==> config.mk <==
export PLATFORM = asap7
export DESIGN_NAME = uart_tx_framer_flat
export DESIGN_NICKNAME = d
export VERILOG_FILES = /design/src/rtl/uart_tx_framer_if.sv /design/src/rtl/uart_tx_framer.sv /design/src/flat_wrapper.sv
export SDC_FILE = /design/constraint.sdc
export NUM_CORES = 1
export LEC_CHECK = 0
export BUFFER_PORTS_ARGS = -buffer_cell BUFx2_ASAP7_75t_R
export CAP_MARGIN = 20
export CORE_MARGIN = 3
export CORE_UTILIZATION = 46
export CORNER = TC
export CTS_BUF_LIST = BUFx2_ASAP7_75t_R
export DETAILED_ROUTE_END_ITERATION = 7
export PLACE_DENSITY_LB_ADDON = 0.2
export SYNTH_ARGS = -nofsm -noshare
export SYNTH_HDL_FRONTEND = slang
export SYNTH_SLANG_ARGS = --single-unit
==> constraint.sdc <==
# times in ps, capacitances in fF
create_clock -name CLK -period 160 [get_ports CLK]
set_input_delay 8 -clock CLK [delete_from_list [all_inputs] [get_ports CLK]]
set_output_delay 8 -clock CLK [all_outputs]
set_load 3 [all_outputs]
==> src/rtl/uart_tx_framer_if.sv <==
// Byte handshake and shift-stage link for the UART TX framer.
// master drives the request and ser_data; slave is the framer.
interface uart_tx_framer_if #(
  parameter int Data_Wd = 8
);
  logic [Data_Wd-1:0] P_DATA;
  logic               Data_Valid;
  logic               PAR_EN;
  logic               PAR_TYP;
  logic               ser_data;
  logic               ser_en;
  logic               Busy;
  logic               TX_OUT;

  modport master (
    output P_DATA, Data_Valid, PAR_EN, PAR_TYP, ser_data,
    input  ser_en, Busy, TX_OUT
  );

  modport slave (
    input  P_DATA, Data_Valid, PAR_EN, PAR_TYP, ser_data,
    output ser_en, Busy, TX_OUT
  );
endinterface

==> src/rtl/uart_tx_framer.sv <==
// UART TX frame controller: start, data, optional parity, stop.
// One CLK period is one bit time on TX_OUT.
module uart_tx_framer #(
  parameter int Data_Wd   = 8,
  parameter int Count_Wd  = 3,
  parameter int Stop_Bits = 1
) (
  input  logic           CLK,
  input  logic           RST,
  uart_tx_framer_if.slave bus
);

  localparam int S_IDLE  = 0;
  localparam int S_START = 1;
  localparam int S_DATA  = 2;
  localparam int S_PAR   = 3;
  localparam int S_STOP  = 4;

  localparam logic [4:0] IDLE   = 5'b00001;
  localparam logic [4:0] START  = 5'b00010;
  localparam logic [4:0] DATA   = 5'b00100;
  localparam logic [4:0] PARITY = 5'b01000;
  localparam logic [4:0] STOP   = 5'b10000;

  localparam logic [Count_Wd-1:0] CNT_LAST =
    Count_Wd'(Data_Wd - 1);
  localparam logic STOP_LAST = 1'(Stop_Bits - 1);

  logic [4:0]          state;
  logic [Count_Wd-1:0] cnt;
  logic                par_bit;
  logic                par_en_q;
  logic                stop_cnt;

  always_ff @(posedge CLK or negedge RST) begin
    if (!RST) begin
      state    <= IDLE;
      cnt      <= '0;
      par_bit  <= 1'b0;
      par_en_q <= 1'b0;
      stop_cnt <= 1'b0;
    end else begin
      unique case (1'b1)
        state[S_IDLE]: begin
          if (bus.Data_Valid) begin
            state    <= START;
            par_bit  <= (^bus.P_DATA) ^ bus.PAR_TYP;
            par_en_q <= bus.PAR_EN;
          end
        end
        state[S_START]: begin
          state <= DATA;
          cnt   <= '0;
        end
        state[S_DATA]: begin
          if (cnt == CNT_LAST) begin
            cnt   <= '0;
            state <= par_en_q ? PARITY : STOP;
          end else begin
            cnt <= cnt + 1'b1;
          end
        end
        state[S_PAR]: state <= STOP;
        state[S_STOP]: begin
          // never straight to START: one IDLE cycle between frames
          if (stop_cnt == STOP_LAST) begin
            stop_cnt <= 1'b0;
            state    <= IDLE;
          end else begin
            stop_cnt <= stop_cnt + 1'b1;
          end
        end
        default: state <= IDLE;
      endcase
    end
  end

  logic tx;
  logic busy;
  logic en;

  always_comb begin
    tx   = 1'b1;
    busy = 1'b1;
    en   = 1'b0;
    unique case (1'b1)
      state[S_IDLE]:  busy = 1'b0;
      state[S_START]: tx   = 1'b0;
      state[S_DATA]: begin
        tx = bus.ser_data;
        en = 1'b1;
      end
      state[S_PAR]:   tx   = par_bit;
      state[S_STOP]:  tx   = 1'b1;
      default:        busy = 1'b0;
    endcase
  end

  assign bus.TX_OUT = tx;
  assign bus.Busy   = busy;
  assign bus.ser_en = en;

endmodule
==> src/flat_wrapper.sv <==
// flat-port wrapper written by rule: the top's interface ports become plain ports
module uart_tx_framer_flat 
#(
  parameter int Data_Wd   = 8,
  parameter int Count_Wd  = 3,
  parameter int Stop_Bits = 1
)
  (CLK, RST, bus_P_DATA, bus_Data_Valid, bus_PAR_EN, bus_PAR_TYP, bus_ser_data, bus_ser_en, bus_Busy, bus_TX_OUT);
  uart_tx_framer_if #(.Data_Wd(Data_Wd)) bus_i ();
  input  logic CLK;
  input  logic RST;
  input wire logic [$bits(bus_i.P_DATA)-1:0] bus_P_DATA;
  input wire logic [$bits(bus_i.Data_Valid)-1:0] bus_Data_Valid;
  input wire logic [$bits(bus_i.PAR_EN)-1:0] bus_PAR_EN;
  input wire logic [$bits(bus_i.PAR_TYP)-1:0] bus_PAR_TYP;
  input wire logic [$bits(bus_i.ser_data)-1:0] bus_ser_data;
  output wire logic [$bits(bus_i.ser_en)-1:0] bus_ser_en;
  output wire logic [$bits(bus_i.Busy)-1:0] bus_Busy;
  output wire logic [$bits(bus_i.TX_OUT)-1:0] bus_TX_OUT;
  assign bus_i.P_DATA = bus_P_DATA;
  assign bus_i.Data_Valid = bus_Data_Valid;
  assign bus_i.PAR_EN = bus_PAR_EN;
  assign bus_i.PAR_TYP = bus_PAR_TYP;
  assign bus_i.ser_data = bus_ser_data;
  assign bus_ser_en = bus_i.ser_en;
  assign bus_Busy = bus_i.Busy;
  assign bus_TX_OUT = bus_i.TX_OUT;
  uart_tx_framer #(.Data_Wd(Data_Wd), .Count_Wd(Count_Wd), .Stop_Bits(Stop_Bits)) u_core (.CLK(CLK), .RST(RST), .bus(bus_i));
endmodule
==> run_results.csv <==
group,metric,value,unit
cts,clock_sinks,10,
cts,clock_latency,40,ps
pwr,intPower,249,µW
layout,antenna_cells,0,
routing,vias_per_cell,4.62,
sta,fin_skew,2.49,ps
synth,ys_seq_elements,10,
synth,ys_warn_count,1,
setup_path,path_class,"reg -> out",
pwr,swShare,36.3,%
global_route,grt_pass1_wl,255,µm
placed_design,globalplace.congestion,0.464,
sta,fmax,5060,MHz
setup_path,reg2reg_depth,5,
pwr,leakage,0.00784,µW
die,dieArea,102,µm²
setup_path,path_delay_family,"flip-flops",
hold_path,worstHoldEndpoint,"u_core.par_en_q",
routing,drc,0,
sta,setup_viol,7,
layout,regArea,3.79,µm²
synth,ys_seq_area_share,48.8,%
global_route,grt_util_all_layers,2.09,%
synth,synth_comb_area_leader,"XOR/XNOR gates",
placed_design,place_hpwl,134,µm
setup_path,worstPathCellList,"BUFx3 > INVx2 > AO221x1 > BUFx3",
hold_path,hold_start,"bus_PAR_EN",
synth,synth_top_area_share,48.8,%
synth,synth_compound_area_share,14.1,%
routing,finalWirelength,161,µm
die,io_pins,17,
sta,slew_headroom,85.9,%
setup_path,crit_top_cell,"BUFx3",
cts,clkTransAtPathRegs,21,ps
routing,wl_per_cell,1.34,µm
setup_path,worst-path-stages,4,
cts,cts_tree,"built",
synth,synth_xor_area_share,19.1,%
cts,root_buffer,"BUFx2",
setup_path,worstPathArrival,190,ps
pwr,pwr-share-clk,12.2,%
run,cap_violations,0,
setup_path,path_buf_inv,3,
sta,fin_crit_sh,124,%
layout,drive_gt1_share,48.9,%
layout,area_delta_synth_final,50.1,%
setup_path,required,152,ps
die,die_w,10.1,µm
pwr,comb_power_share,53.1,%
run_status,status,"finished, violations left",
setup_path,critPathMaxFanout,3,
synth,synthCells,49,
routing,first_pass_iters,4,
pwr,ir_worst_vdd,0.00711,V
setup_path,r2r_end,"u_core.cnt[1]",
synth,synthDistinctLibCells,17,
hold_path,hold_path.class,"in -> reg",
setup_path,cpPeakStageDelay,67,ps
layout,multiInputGateArea,3.65,µm²
sta,setup_ws,-37.8,ps
setup_path,worst_setup_path_start_kind,"register",
synth,yosys.area_share.simple,13.5,%
pwr,p_per_area,33500,nW/µm²
setup_path,reg2reg_setup_slack,-16,ps
die,coreArea,15.3,µm²
setup_path,slowest_stage,"DFFASRHQNx1",
die,start_util,50.8,%
die,die_y,10.1,µm
placed_design,pre_cts_ws,-8.39,ps
routing,drtIter0Drc,17,
placed_design,portBuffers,16,
synth,yosys-top-cells-area,"DFFASRHQNx1, XNOR2x2, XNOR2x1, OAI21x1, NOR2x1",
setup_path,worstReg2RegStart,"u_core.state[2]",
routing,via_count,554,
global_route,grt_max_degree,11,
layout,finalNetCount,107,
synth,syn_area,7.77,µm²
cts,h-tree-depth,1,
layout,n_fill_cell,74,
sta,hold_viol,0,
pwr,p_total,390,µW
routing,ant_nets,0,
sta,slew_violations,0,
global_route,grt_pass1_vias,579,
synth,yosys.area.top_type,"DFFASRHQNx1",
setup_path,crit_path_end_kind,"primary output",
die,row_count,14,
hold_path,whs_path_depth,3,
cts,clockBufferDepth,2,
sta,worstMarginPinSlew,45.0,ps
cts,cts_buffers,3,
synth,syn_avg_cell_area,0.159,µm²
synth,synth_adder_area_share,0,%
global_route,grt_overflow,0,
pwr,seqPwrFrac,34.7,%
sta,fin_crit,198,ps
pwr,power_switching,142,µW
sta,rsz0062_at_grt,"true",
run_status,violations,"setup timing",
## cells by family after synthesis
family,count (synthesis)
other,1
xor gates and xnor gates,9
and+or+nand+nor,12
DFF,10
buffers and inverters,7
AOI/OAI and AO/OA,10
## flip-flops by register name, summed over array words and instances (netlist names)
name / count
u_core.cnt: 3
u_core.par_en_q: 1
u_core.state: 5
u_core.par_bit: 1
## tightest hold or removal path: cells and delay by family
family / cells / cell delay (ps)
AOI/OAI and AO/OA: 1 / 20
buffers and inverters: 2 / 31
## layout by cell type (no fill, tap or decap)
master and count:
BUFx2 22, BUFx3 10, DFFASRHQNx1 10, TIEHIx1 10
INVx1 6, NOR2x1 5, OAI21x1 4, XNOR2x2 4
AO21x1 3, XNOR2x1 3, INVx2 2, OR3x1 2
XOR2x2 2, AND3x2 1, NAND2x1 1, AND2x2 1
OR2x2 1, AO221x1 1, AO21x2 1, AO32x1 1
AND3x1 1, BUFx4f 1
## stage by stage
stage	std cells	TNS (ps)	instance area, µm²	hold WS, ps	util (%)
after global routing	120	-150	11.7	2.38	76.2
after global placement	108	-8.22	10.7	11.2	69.8
after CTS	119	-117	11.6	2.89	75.6
final	120	-125	11.7	3.36	76.2
after floorplan	58	-29.0	8.18	-18.7	-
after detailed placement	108	-10.2	10.7	11.3	69.8
## metal layers
layer	track usage, %	wire, µm
M7	0	0
M6	0	0
M5	1.09	9
M4	2.20	27
M3	3.32	68
M2	3.87	55
## Yosys cell counts
cell,instances
TIEHIx1,1
AO32x1,1
AO21x2,1
NOR2x1,5
XNOR2x2,4
DFFASRHQNx1,10
OR3x1,2
OR2x2,1
XOR2x2,2
AND2x2,1
NAND2x1,1
AO21x1,3
OAI21x1,4
XNOR2x1,3
AND3x1,2
INVx1,7
AO221x1,1
## layout make-up
class	count	area share [%]
tie cells	10	3.75
inverters	7	2.75
clock inverters	1	0.500
multi-input cells	31	31.3
clock buffers	3	1.88
repair buffers	30	20.4
well taps	28	7.00
flip-flops and latches	10	32.5
## worst max-delay path by stage
stage,from,to,slack (ps)
after floorplan,u_core.cnt[0],u_core.state[4],-11
after global placement,bus_P_DATA[5],u_core.par_bit,-7
after detailed placement,bus_P_DATA[3],u_core.par_bit,-8
after CTS,u_core.state[2],bus_TX_OUT,-37
after global routing,u_core.state[2],bus_TX_OUT,-41
final,u_core.state[2],bus_TX_OUT,-38
## power groups by stage
stage                     sequential (µW)  clock, µW  combinational, µW
final                                 135       47.4                207
after detailed placement              138          0                187
after global routing                  138       50.0                217
after floorplan                       148          0                122
after global placement                138          0                186
after CTS                             135       48.0                203
## timing repair
| action | CTS | global route |
|---|---|---|
| endpoints found under the hold margin | 12 | 0 |
| setup buffers | 2 | 1 |
| setup endpoints to repair | 3 | 9 |
| resized for setup | 4 | 0 |
| pin swaps | 0 | 2 |
| hold buffers | 5 | 0 |
Power figures use the tool's default switching activity.
